$ cat src/rtl/core_pkg.sv
// Shared definitions for the core pipeline: load sizes, write-back FSM states
// and register-file geometry.
package core_pkg;

  localparam int unsigned NUM_REGS = 32;

  typedef enum logic [1:0] {
    LS_BYTE     = 2'b00,
    LS_HALF     = 2'b01,
    LS_WORD     = 2'b10,
    LS_WORD_ALT = 2'b11
  } load_size_e;

  typedef enum logic {
    WB_IDLE      = 1'b0,
    WB_WAIT_LOAD = 1'b1
  } wb_state_e;

endpackage

$ cat src/rtl/core_wb_load_align.sv
// Combinational load extractor: picks the byte/half/word addressed by the
// load offset out of the bus word and sign- or zero-extends it to 32 bits.
module core_wb_load_align
  import core_pkg::*;
(
  input  logic [31:0] mem_rdata,
  input  load_size_e  size,
  input  logic        is_unsigned,
  input  logic [1:0]  offset,
  output logic [31:0] data32
);

  logic [7:0]  byte_s;
  logic [15:0] half_s;
  logic        fill_s;

  // Select the addressed lane, then extend according to size and signedness.
  always_comb begin
    byte_s = 8'h00;
    half_s = 16'h0000;
    fill_s = 1'b0;
    data32 = 32'h0000_0000;

    case (offset)
      2'd0:    byte_s = mem_rdata[7:0];
      2'd1:    byte_s = mem_rdata[15:8];
      2'd2:    byte_s = mem_rdata[23:16];
      2'd3:    byte_s = mem_rdata[31:24];
      default: byte_s = 8'h00;
    endcase

    // Halfword loads are assumed aligned; offset[0] does not participate.
    if (offset[1]) begin
      half_s = mem_rdata[31:16];
    end else begin
      half_s = mem_rdata[15:0];
    end

    case (size)
      LS_BYTE: begin
        fill_s = ~is_unsigned & byte_s[7];
        data32 = {{24{fill_s}}, byte_s};
      end
      LS_HALF: begin
        fill_s = ~is_unsigned & half_s[15];
        data32 = {{16{fill_s}}, half_s};
      end
      default: data32 = mem_rdata;
    endcase
  end

endmodule

$ cat src/rtl/core_wb_stage.sv
// Write-back stage: one registered register-file write per instruction, a
// two-state FSM that waits for load data, and a pending-write scoreboard.
module core_wb_stage
  import core_pkg::*;
#(
  parameter int unsigned XLEN = 32
) (
  input  logic            clk,
  input  logic            rst,
  input  logic            in_valid,
  output logic            in_ready,
  input  logic [4:0]      in_rd,
  input  logic [XLEN-1:0] in_result,
  input  logic            in_is_load,
  input  logic [1:0]      in_load_size,
  input  logic            in_load_unsigned,
  input  logic [1:0]      in_load_offset,
  input  logic            mem_rdata_valid,
  input  logic [XLEN-1:0] mem_rdata,
  output logic            reg_write_en,
  output logic [4:0]      reg_write_addr,
  output logic [XLEN-1:0] reg_write_data,
  input  logic [4:0]      id_rs0_addr,
  input  logic [4:0]      id_rs1_addr,
  output logic            id_stall
);

  wb_state_e             state_q, state_d;
  logic [NUM_REGS-1:0]   pending_q, pending_d;
  logic [4:0]            ld_rd_q, ld_rd_d;
  load_size_e            ld_size_q, ld_size_d;
  logic                  ld_uns_q, ld_uns_d;
  logic [1:0]            ld_off_q, ld_off_d;
  logic                  we_q, we_d;
  logic [4:0]            waddr_q, waddr_d;
  logic [XLEN-1:0]       wdata_q, wdata_d;

  logic                  accept_s;
  logic [NUM_REGS-1:0]   set_mask_s;
  logic [NUM_REGS-1:0]   clr_mask_s;
  logic [31:0]           align_s;

  core_wb_load_align u_align (
    .mem_rdata   (mem_rdata),
    .size        (ld_size_q),
    .is_unsigned (ld_uns_q),
    .offset      (ld_off_q),
    .data32      (align_s)
  );

  assign in_ready       = (state_q == WB_IDLE);
  assign accept_s       = in_valid && in_ready;
  assign reg_write_en   = we_q;
  assign reg_write_addr = waddr_q;
  assign reg_write_data = wdata_q;
  assign id_stall       = ((id_rs0_addr != 5'd0) && pending_q[id_rs0_addr]) ||
                          ((id_rs1_addr != 5'd0) && pending_q[id_rs1_addr]);

  // Next-state, write-port and scoreboard computation.
  always_comb begin
    state_d    = state_q;
    ld_rd_d    = ld_rd_q;
    ld_size_d  = ld_size_q;
    ld_uns_d   = ld_uns_q;
    ld_off_d   = ld_off_q;
    we_d       = 1'b0;
    waddr_d    = waddr_q;
    wdata_d    = wdata_q;
    set_mask_s = {NUM_REGS{1'b0}};
    clr_mask_s = {NUM_REGS{1'b0}};

    // The bit clears on the edge where the register file captures the write.
    if (we_q) begin
      clr_mask_s = 32'h0000_0001 << waddr_q;
    end else begin
      clr_mask_s = {NUM_REGS{1'b0}};
    end

    case (state_q)
      WB_IDLE: begin
        if (accept_s) begin
          if (in_rd != 5'd0) begin
            set_mask_s = 32'h0000_0001 << in_rd;
          end else begin
            set_mask_s = {NUM_REGS{1'b0}};
          end
          if (in_is_load) begin
            ld_rd_d   = in_rd;
            ld_size_d = load_size_e'(in_load_size);
            ld_uns_d  = in_load_unsigned;
            ld_off_d  = in_load_offset;
            state_d   = WB_WAIT_LOAD;
          end else begin
            we_d    = (in_rd != 5'd0);
            waddr_d = in_rd;
            wdata_d = in_result;
          end
        end else begin
          state_d = WB_IDLE;
        end
      end
      WB_WAIT_LOAD: begin
        if (mem_rdata_valid) begin
          we_d    = (ld_rd_q != 5'd0);
          waddr_d = ld_rd_q;
          wdata_d = align_s;
          state_d = WB_IDLE;
        end else begin
          state_d = WB_WAIT_LOAD;
        end
      end
      default: state_d = WB_IDLE;
    endcase

    // Set after clear so a same-edge set of a bit wins; x0 never pends.
    pending_d = ((pending_q & ~clr_mask_s) | set_mask_s) & ~32'h0000_0001;
  end

  // State and output registers with synchronous reset.
  always_ff @(posedge clk) begin
    if (rst) begin
      state_q   <= WB_IDLE;
      pending_q <= {NUM_REGS{1'b0}};
      ld_rd_q   <= 5'd0;
      ld_size_q <= LS_BYTE;
      ld_uns_q  <= 1'b0;
      ld_off_q  <= 2'd0;
      we_q      <= 1'b0;
      waddr_q   <= 5'd0;
      wdata_q   <= {XLEN{1'b0}};
    end else begin
      state_q   <= state_d;
      pending_q <= pending_d;
      ld_rd_q   <= ld_rd_d;
      ld_size_q <= ld_size_d;
      ld_uns_q  <= ld_uns_d;
      ld_off_q  <= ld_off_d;
      we_q      <= we_d;
      waddr_q   <= waddr_d;
      wdata_q   <= wdata_d;
    end
  end

endmodule

$ cat config.mk
export PLATFORM = ihp-sg13g2
export DESIGN_NAME = core_wb_stage
export DESIGN_NICKNAME = d
export VERILOG_FILES = /design/src/rtl/core_pkg.sv /design/src/rtl/core_wb_load_align.sv /design/src/rtl/core_wb_stage.sv
export SDC_FILE = /design/constraint.sdc
export NUM_CORES = 1
export LEC_CHECK = 0
export BUFFER_PORTS_ARGS = -buffer_cell sg13g2_buf_1
export CAP_MARGIN = 20
export CORE_MARGIN = 20
export CORE_UTILIZATION = 50
export DETAILED_ROUTE_END_ITERATION = 7
export GPL_TIMING_DRIVEN = 1
export PLACE_DENSITY_LB_ADDON = 0.3
export SETUP_SLACK_MARGIN = 0.2
export SKIP_LAST_GASP = 1
export SYNTH_ARGS = -nofsm -noshare
export SYNTH_HDL_FRONTEND = slang
export SYNTH_SLANG_ARGS = --single-unit
$ cat constraint.sdc
create_clock -name clk -period 1.4 [get_ports clk]
set_clock_uncertainty 0.1 [all_clocks]
set_input_delay 0.07 -clock clk [delete_from_list [all_inputs] [get_ports clk]]
set_output_delay 0.07 -clock clk [all_outputs]
set_load 0.01 [all_outputs]
After elaboration in Yosys (flattened, before gate mapping)
Index checks and enable logic that the tools add are counted.
- bits in registers: 81
- output and inout bits: 40
- magnitude comparators: 2
- equal/unequal tests: 7
- shifts and indexed selects: 2
- mux-type cells: 27
- bitwise logic cells: 7
- reductions and logical operators: 12
- operators with widths (kind ; count):
    $mux W32 ; 7
    $pmux W32 S2 ; 2
    $shl A1 B5 Y32 const A ; 2
    $and A32 B32 Y32 ; 1
    $not A32 Y32 ; 1
    $or A32 B32 Y32 ; 1
    $pmux W8 S4 ; 1
    $reduce_bool A5 Y1 ; 4
    $mux W16 ; 1
    $mux W5 ; 3
    $lt A5 B6 Y1 const B ; 2
    $bmux W1 S5 ; 2
    $pmux W5 S2 ; 1
    $mux W1 ; 8
    $reduce_and A3 Y1 ; 2
    $eq A2 B1 Y1 const B ; 2
    $eq A2 B2 Y1 const B ; 2
    $logic_not A2 Y1 ; 2
    $ne A2 B2 Y1 const B ; 2
    $pmux W1 S2 ; 2
    $logic_and A1 B1 Y1 ; 3
    $and A1 B1 Y1 ; 2
    $ne A2 B1 Y1 const B ; 1
    $not A1 Y1 ; 2
    $logic_or A1 B1 Y1 ; 1

Longest topological paths before layout
Gate-level depths: netlist of the first run.
- word-level depth: 6
- depth in mapped cells: 8
- gate-level depth less buffers: 5

Modules after synthesis
A second synthesis of the first run with hierarchy kept.
- cells, all modules: 625
- area, all modules: 10070.0 um2
- modules (own cells, without submodules) (module ; instances ; cells an instance ; area each (um2) ; seq. area each (um2)):
    core_wb_stage ; 1 ; 498 ; 8878.5 ; 3919.1
    core_wb_load_align ; 1 ; 127 ; 1191.5 ; 0.0

Worst setup path before layout of the first run
No wires, ideal clock.
- kind: reg2reg
- start: reg ld_off_q[1]
- end: reg wdata_q[23], in the netlist reg_write_data[23]
- arrival time: 0.849 ns
- data required time: 1.167 ns
- setup slack: 0.318 ns
- cell stages (with the launch flop): 7
- clock period less this slack: 1.082 ns
- cells stage by stage: dfrbpq_1 mux4_1 nand2_2 a21oi_2 nor2_2 buf_8 a221oi_1
- longest elaborated chain between the ends: 6
- elaborated cells on any way between the ends: 11
- classes of those cells: 3 x eq/ne; 5 x mux; 2 x bitwise; 1 x reduce/logical
- RTL lines (item ; RTL line ; source):
    from (decl) ; core_wb_stage.sv:33 ; logic [1:0] ld_off_q, ld_off_d;
    from (signal assigned) ; core_wb_stage.sv:137 ; ld_off_q <= ld_off_d;
    $eq A2 B2 Y1, or another cell as far along ; core_wb_load_align.sv:24 ; case (offset)
    $pmux W8 S4 ; core_wb_load_align.sv:24 ;
    $and A1 B1 Y1 ; core_wb_load_align.sv:41 ; fill_s = ~is_unsigned & byte_s[7];
    $pmux W32 S2 * ; core_wb_load_align.sv:39 ; case (size)
    $mux W32 * ; core_wb_stage.sv:103 ; if (mem_rdata_valid) begin
    $pmux W32 S2 * ; core_wb_stage.sv:79 ; case (state_q)
    to (signal assigned) ; core_wb_stage.sv:130 ; wdata_q <= {XLEN{1'b0}};
    to (signal assigned) ; core_wb_stage.sv:140 ; wdata_q <= wdata_d;
    to (decl) ; core_wb_stage.sv:36 ; logic [XLEN-1:0] wdata_q, wdata_d;
Mark *: on every way between the ends. The rest lies on a longest branch, timed or not. The select of a mux whose other input is x is not followed.
A chain may end at the register's enable or synchronous reset.

Worst setup path after layout of the first run
- start: reg pending_q[11]
- end: out id_stall
- longest elaborated chain between the ends: 4
- elaborated cells on any way between the ends: 7
- classes of those cells: 4 x mux; 3 x reduce/logical
- RTL lines (item ; RTL line ; source):
    from (decl) ; core_wb_stage.sv:29 ; logic [NUM_REGS-1:0] pending_q, pending_d;
    from (signal assigned) ; core_wb_stage.sv:123 ; pending_q <= {NUM_REGS{1'b0}};
    from (signal assigned) ; core_wb_stage.sv:133 ; pending_q <= pending_d;
    $bmux W1 S5 (on tied branches) ; core_wb_stage.sv:56, core_wb_stage.sv:57 ;
    $mux W1 (on tied branches) ; core_wb_stage.sv:56, core_wb_stage.sv:57 ;
    $logic_and A1 B1 Y1 (on tied branches) ; core_wb_stage.sv:56, core_wb_stage.sv:57 ;
    $logic_or A1 B1 Y1 * ; core_wb_stage.sv:56 ; assign id_stall = ((id_rs0_addr != 5'd0) && pending_q[id_rs0_addr]) ||
    to (decl) ; core_wb_stage.sv:25 ; output logic id_stall
Marked as above.

==> impl_metrics.ini, run 1 <==
[worst_setup_path]
required_ns = 1.23
critPathMaxFanout = 3
critPathSlowestCell = mux4_1
startpoint_type = flop
critPathMaxStageDelay_ns = 0.20
end_kind = output port
timing.critical_path.arrival_ns = 1.20
critical_path_class = flop to output port
reg2reg_slack_ns = 0.11
path_cells = mux4_1 -> mux2_1 -> a221oi_1 -> nand3_1 -> buf_2

[floorplanning]
design.core.area_mm2 = 0.01804
die_area_mm2 = 0.03123
rows = 35
io_pins = 129
die_width_um = 176.7
die_y_um = 176.7
start_util_pct = 51.83
n_tap_cell = 0

[power_and_ir_drop]
total_power_mw = 5.662
p_seq_share_pct = 57.9
clock_power_share_pct = 25.8
switching_share_pct = 19.47
ir_drop_uv = 8543
p_leak_nw = 400.3
switching_power_mw = 1.103
pwr_density_cell_mw_per_mm2 = 430.6
pwr-share-comb_pct = 16.3
p_int_mw = 4.559

[status]
failed_checks = fanout limit
outcome = complete, but fails checks

[logic_synthesis]
synth_top_cell_by_area = dfrbpq_1
synth.most_common_cell = nand2_1
avgSynthCellArea_um2 = 15.53
ys_types = 34
syn_inst = 602
synth_ff_type = dfrbpq_1
synth-seq-area-share_pct = 41.93
yosysTopAreaCellShare_pct = 41.93
synth_area_leaders = dfrbpq_1 (42%), nand2_1 (7.7%), mux4_1 (5.7%), o21ai_1 (5.0%), nor2_1 (4.7%)
yosys_warnings = 1
synth-seq-cells = 80
netlist_area_mm2 = 0.009348
synth_commonest_cells = nand2_1 (99), dfrbpq_1 (80), nor2_1 (61)

[timing]
finalCritPeriodShare_pct = 97.76
drv_fanout = 1
tns_ns = 0
finalHoldViolCount = 0
tightest_slew_ns = 0.4313
rsz0062_at_grt = yes
post-route-min-period_ns = 1.369
slew_headroom_pct = 82.80
setup_viol_count_final = 0
fmaxAchievable_mhz = 730.6
drv_slew = 0

[route]
wire_per_inst_um = 29.69
drt_iter0_drc = 516
drtAntennaViolNets = 0
via_count = 5973
drt-total-wl_mm = 27.91
drc = 0
top_layer = Metal5
vias_per_cell = 6.354
wl_metal3_mm = 11.16
wl_metal2_mm = 13.70
dr.pass1.iters = 4
route.metal4.wl_mm = 3.039

[clocking]
cts_root_buf = buf_4
ctsHtreeMaxLevel = 4
clock_sinks = 80
cts_buffer_depth = 2
clk_latency_ns = 0.33
clk_pin_slew_ns = 0.03
cts_tree = built
cts_made_buffers = 17

[grt]
grt.total_usage_pct = 11.57
grt_pass1_wl_mm = 40.53
grt_overflow = 0
grt_antenna_before_repair = 0
grt_pass1_vias = 5712
grt_start_max_net_pins = 17

[run]
cap_violations = 0

[worst_hold_path]
holdCritPathClass = input port to flop

[cells_and_area]
final_nets = 1031
utilization_pct = 72.90
antenna_cells = 0
drive_gt1_share_pct = 12.34
syn2layout_area_growth_pct = 40.64

[placed_design]
dp_hpwl_mm = 19.06
portBuffers = 128
gp_congestion = 0.6062
## flip-flops by register name, indices dropped and copies added (netlist names)
signal,flops
ld_off_q,2
ld_rd_q,5
ld_size_q,2
ld_uns_q,1
pending_q,31
reg_write_addr,5
reg_write_data,32
reg_write_en,1
state_q,1
## timing repair
item                                   in CTS  in global routing
endpoints found under the hold margin      47                  0
setup endpoints to repair                  37                 63
resized for setup                          41                 59
pin swaps                                   7                 32
hold buffers                               76                  0
setup buffers                               9                 17
## cell usage in the layout, fill, tap and decap left out, types with 2 or more instances in the layout
cell type / n
nand2_2: 5
nand2_1: 95
buf_2: 17
nand2b_1: 11
or2_1: 3
a22oi_1: 36
nor2b_2: 6
and2_1: 17
a21oi_2: 3
nor4_2: 3
dlygate4sd3_1: 76
nand3b_1: 9
nand2b_2: 3
buf_16: 2
nor3_1: 6
dfrbpq_2: 14
o21ai_1: 52
nor2_1: 57
mux2_1: 14
a21oi_1: 30
buf_8: 32
nand3_1: 2
nor2_2: 7
buf_1: 175
dfrbpq_1: 66
a221oi_1: 26
buf_4: 11
nor3_2: 10
or3_1: 15
tiehi: 80
nor2b_1: 15
inv_1: 16
mux4_1: 14
a21o_1: 7
## metal layers
metal	vias up	GRT usage, %
Metal5	-	0
Metal3	424	16.10
Metal4	2	1.129
Metal1	2798	-
Metal2	2749	31.05
## area by class of cell
type	count	area [µm²]
Clock buffer	17	391.9
Inverter	18	105.2
Timing Repair Buffer	296	3279
Sequential cell	80	3945
Fill cell	807	4888
Tie cell	80	580.6
Multi-Input combinational cell	449	4846
## through the flow
step / hold WS [ns] / instances / setup slack, ns / area (µm²)
floorplan: 0.07576 / 681 / 0.3184 / 9921
global placement: 0.1440 / 820 / 0.1541 / 10760
detailed placement: 0.1501 / 821 / 0.06705 / 10760
CTS: 0.006589 / 923 / 0.01873 / 12660
global route: 0.02431 / 940 / -0.05985 / 13150
finish: 0.01154 / 940 / 0.03133 / 13150
## critical path, delay by kind of cell, from the launching register on
kind | cells | cell delay, ns
buf+inv | 1 | 0.10
flops | 1 | 0.19
compound gates | 1 | 0.15
mux | 2 | 0.32
simple gates | 1 | 0.11
## power by group through the flow
stage               sequential [mW]  clock [mW]  combinational (mW)
finish                         3.28        1.46               0.925
global route                   3.28        1.57               0.991
CTS                            3.27        1.48               0.796
detailed placement             3.30           0               0.633
global placement               3.30           0               0.620
floorplan                      3.30           0               0.420
## final timing paths
path | from | end | cells past startpoint
hold reg to reg | reg_write_data[11] | reg_write_data[11] | 2
setup reg to reg | state_q | reg_write_data[22] | 7
hold / removal | mem_rdata[14] | reg_write_data[14] | 4
setup / recovery | pending_q[11] | id_stall | 5
## kinds of logic after synthesis
family,Yosys count,share of synthesized area (%)
and+or+nand+nor,267,24.32
muxes,28,8.425
other,1,0.07765
DFF,80,41.93
buffers and inverters,72,7.649
AOI/OAI and AO/OA,154,17.59
Power figures use the tool's default switching activity.
==> run 2, diff against run 1 <==
- CORE_UTILIZATION: 50 -> 45
- SETUP_SLACK_MARGIN: 0.2 -> 0.3
- clock period: 1.4 -> 1.5 ns (I/O delays scaled with it)
==> impl_metrics.ini, run 2 (synthesis results as in run 1) <==
[status]
outcome = complete, but fails checks
failed_checks = fanout limit

[route]
drt-total-wl_mm = 25.88
vias_per_cell = 6.161
drc = 0
drt_iter0_drc = 412
wire_per_inst_um = 28.13
drtAntennaViolNets = 0
via_count = 5668
dr.pass1.iters = 5

[floorplanning]
design.core.area_mm2 = 0.02007
die_y_um = 184.1
n_tap_cell = 0
io_pins = 129
die_area_mm2 = 0.03390
rows = 37
die_width_um = 184.1
start_util_pct = 46.57

[power_and_ir_drop]
ir_drop_uv = 34820
clock_power_share_pct = 37.2
p_seq_share_pct = 50.0
switching_share_pct = 18.30
switching_power_mw = 1.120
total_power_mw = 6.123
p_int_mw = 5.002
pwr-share-comb_pct = 12.8
p_leak_nw = 532.5
pwr_density_cell_mw_per_mm2 = 469.1

[grt]
grt_start_max_net_pins = 17
grt_pass1_wl_mm = 39.32
grt_overflow = 0
grt_pass1_vias = 5613
grt_antenna_before_repair = 0
grt.total_usage_pct = 10.20

[timing]
fin_ws_ns = 0.1358
finalHoldViolCount = 0
rsz0062_at_grt = yes
finalCritPeriodShare_pct = 90.95
slew_headroom_pct = 85.20
setup_viol_count_final = 0
fmaxAchievable_mhz = 733.0
tns_ns = 0
tightest_slew_ns = 0.3710
drv_fanout = 1
post-route-min-period_ns = 1.364
drv_slew = 0

[cells_and_area]
largest_reg_flops = 32
final_cell_mix = buf_1 (177), nand2_1 (94), tiehi (80)
antenna_cells = 0
layout_commonest_cell = buf_1
final_nets = 1011
syn2layout_area_growth_pct = 39.64
drive_gt1_share_pct = 10.43

[worst_setup_path]
critical_path_class = flop to output port
end_kind = output port
critPathMaxFanout = 3
startpoint_type = flop
reg2reg_slack_ns = 0.27
required_ns = 1.32
timing.critical_path.arrival_ns = 1.19

[worst_hold_path]
holdCritPathClass = input port to flop

[clocking]
clock_sinks = 80
cts_made_buffers = 17
cts_root_buf = buf_8
cts_tree = built
ctsHtreeMaxLevel = 4
cts_buffer_depth = 2
clk_latency_ns = 0.29
clk_pin_slew_ns = 0.03

[placed_design]
portBuffers = 128
dp_hpwl_mm = 19.23
gp_congestion = 0.5992
dp_slack_ns = 0.1084

[run]
cap_violations = 0
==> run 2: cell types whose count changed in the layout (fill, tap and decap cells not counted), sizes merged <==
| cell | before | now |
|---|---|---|
| dlygate4sd3 | 76 | 64 |
| buf | 237 | 229 |
==> run 2: layout make-up <==
cell class | count | area, µm²
clock buffer | 17 | 749.3
multi-input combinational | 449 | 4801
tie | 80 | 580.6
timing repair buffer | 276 | 2885
sequential | 80 | 3935
fill | 985 | 7020
inverter | 18 | 101.6
==> run 2: power groups by stage <==
| stage | logic [mW] | registers [mW] | clock network [mW] |
|---|---|---|---|
| floorplan | 0.392 | 3.08 | 0 |
| global placement | 0.576 | 3.08 | 0 |
| detailed placement | 0.588 | 3.08 | 0 |
| CTS | 0.713 | 3.06 | 2.31 |
| global route | 0.849 | 3.07 | 2.38 |
| finish | 0.786 | 3.06 | 2.28 |
==> run 2: worst max-delay path, cell delays in order (launching register included) <==
cell      delay, ns
dfrbpq_1       0.21
mux4_1         0.22
nor3_1         0.09
nor3_1         0.07
o21ai_1        0.12
nand3_1        0.09
buf_2          0.10
==> run 2: worst paths after layout <==
check,from,cells past startpoint,to
worst min-delay path,in_result[9],4,reg_write_data[9]
worst min register to register,reg_write_data[12],2,reg_write_data[12]
worst max register to register,ld_size_q[0],7,reg_write_data[2]
worst max-delay path,pending_q[24],6,id_stall
==> run 2: stage by stage <==
| step | instance area (µm²) | hold slack (ns) | cells | utilization, % |
|---|---|---|---|---|
| 2_1_floorplan | 9921 | 0.08076 | 681 | - |
| 3_3_place_gp | 10720 | 0.1564 | 813 | 53.39 |
| 3_5_place_dp | 10720 | 0.1604 | 813 | 53.39 |
| 4_1_cts | 12680 | 0.0005028 | 905 | 63.18 |
| 5_1_grt | 13050 | 0.008757 | 920 | 65.03 |
| 6_report | 13050 | 0.01493 | 920 | 65.03 |
==> run 2: what timing repair did <==
item | 4_1_cts | 5_1_grt
pin swaps | 8 | 27
hold buffers | 64 | 0
gates resized for setup | 25 | 45
hold endpoints to repair | 42 | 0
endpoints found under the setup margin | 38 | 58
setup buffers | 11 | 15
==> run 2: layer usage <==
metal	GRT usage, %	wire length [µm]
Metal5	0	39
Metal4	0.7501	2092
Metal3	14.56	10630
Metal2	27.11	13120
==> run 3, diff against run 2 <==
- BUFFER_PORTS_ARGS: -buffer_cell sg13g2_buf_1 -> -buffer_cell sg13g2_buf_4
==> impl_metrics.ini, run 3 (synthesis results as in run 1) <==
[floorplanning]
io_pins = 129
die_y_um = 184.1
design.core.area_mm2 = 0.02007
rows = 37
die_area_mm2 = 0.03390
n_tap_cell = 0
start_util_pct = 46.57
die_width_um = 184.1

[timing]
slew_headroom_pct = 86.45
finalCritPeriodShare_pct = 90.44
fmaxAchievable_mhz = 737.1
fin_ws_ns = 0.1434
finalHoldViolCount = 0
post-route-min-period_ns = 1.357
drv_fanout = 1
tightest_slew_ns = 0.3397
setup_viol_count_final = 0
rsz0062_at_grt = yes
tns_ns = 0
drv_slew = 0

[worst_setup_path]
critical_path_class = flop to output port
timing.critical_path.arrival_ns = 1.18
required_ns = 1.32
critPathMaxFanout = 3
startpoint_type = flop
end_kind = output port

[cells_and_area]
layout_commonest_cell = buf_4
final_nets = 1013
antenna_cells = 0
instances_no_fill = 922
syn2layout_area_growth_pct = 49.71
largest_reg_flops = 32
utilization_pct = 69.72
final_cell_mix = buf_4 (134), nand2_1 (93), tiehi (80)
fillCellCount = 884
regArea_mm2 = 0.003943
multiInputGateArea_mm2 = 0.004790
drive_gt1_share_pct = 24.84

[power_and_ir_drop]
switching_share_pct = 18.41
switching_power_mw = 1.155
p_seq_share_pct = 48.9
pwr_density_cell_mw_per_mm2 = 448.4
ir_drop_uv = 10330
p_leak_nw = 510.2
pwr-share-comb_pct = 14.7
clock_power_share_pct = 36.5
p_int_mw = 5.119

[route]
drc = 0
via_count = 5711
vias_per_cell = 6.194
drt-total-wl_mm = 27.37
drtAntennaViolNets = 0
dr.pass1.iters = 4
wire_per_inst_um = 29.69
drt_iter0_drc = 449

[clocking]
clk_latency_ns = 0.29
ctsHtreeMaxLevel = 4
cts_made_buffers = 17
cts_tree = built
clock_sinks = 80
cts_root_buf = buf_8
cts_buffer_depth = 2
clk_pin_slew_ns = 0.03

[grt]
grt_antenna_before_repair = 0
grt_pass1_vias = 5631
grt_start_max_net_pins = 17
grt_pass1_wl_mm = 40.20
grt_overflow = 0
grt.total_usage_pct = 10.57

[placed_design]
portBuffers = 128
dp_hpwl_mm = 19.51
gp_congestion = 0.5980
placed_cells = 812
dp_slack_ns = 0.1381

[run]
cap_violations = 0

[worst_hold_path]
holdCritPathClass = input port to flop

[status]
failed_checks = fanout limit
outcome = complete, but fails checks
run 3: changes by cell type in the layout (fill, tap and decap cells not counted), sizes merged:
cell,before,now
dlygate4sd3,64,68
buf,229,227
run 3: repair_timing:
action | 4_1_cts | 5_1_grt
setup buffers | 10 | 15
gates resized for setup | 29 | 49
endpoints found under the setup margin | 44 | 54
pin swaps | 8 | 16
hold buffers | 68 | 0
hold endpoints to repair | 60 | 0
cloned | 0 | 0
run 3: final timing paths:
path | to | cells past startpoint | slack [ns] | start
worst max-delay path | id_stall | 5 | 0.14 | pending_q[10]
worst min register to register | reg_write_data[12] | 2 | 0.20 | reg_write_data[12]
worst max register to register | reg_write_data[2] | 7 | 0.28 | ld_size_q[0]
worst min-delay path | reg_write_data[10] | 4 | 0.02 | mem_rdata[10]
run 3: per-stage QoR:
step | hold slack [ns] | total power [mW] | instance area, µm²
detailed placement | 0.1496 | 3.794 | 11630
finish | 0.02065 | 6.275 | 13990
floorplan | 0.08076 | 3.473 | 9921
global route | 0.01296 | 6.446 | 13990
CTS | 0.002005 | 6.210 | 13630
global placement | 0.1482 | 3.781 | 11630
run 3: final cells by class:
type,instances,area share [%]
timing repair buffer,278,27.37
inverter,18,0.7260
clock buffer,17,5.355
multi-input combinational,449,34.23
tie,80,4.149
sequential,80,28.17
run 3: power groups by stage:
stage,combinational (mW),clock [mW],sequential (mW)
floorplan,0.392,0,3.08
global placement,0.698,0,3.08
detailed placement,0.708,0,3.09
CTS,0.837,2.31,3.06
global route,0.981,2.39,3.07
finish,0.919,2.29,3.07
run 3: critical path, cell delays in order, from the launching register on:
cell      delay (ns)
dfrbpq_1        0.21
mux4_1          0.20
mux2_1          0.13
a221oi_1        0.15
nand3_1         0.11
buf_4           0.09
run 3: layer usage:
| metal | share of wire [%] | track usage, % | wire length (µm) |
|---|---|---|---|
| Metal2 | 53 | 27.89 | 14390 |
| Metal3 | 40 | 15.27 | 10960 |
| Metal5 | 0.026 | 0 | 7 |
| Metal4 | 7.4 | 0.7367 | 2016 |
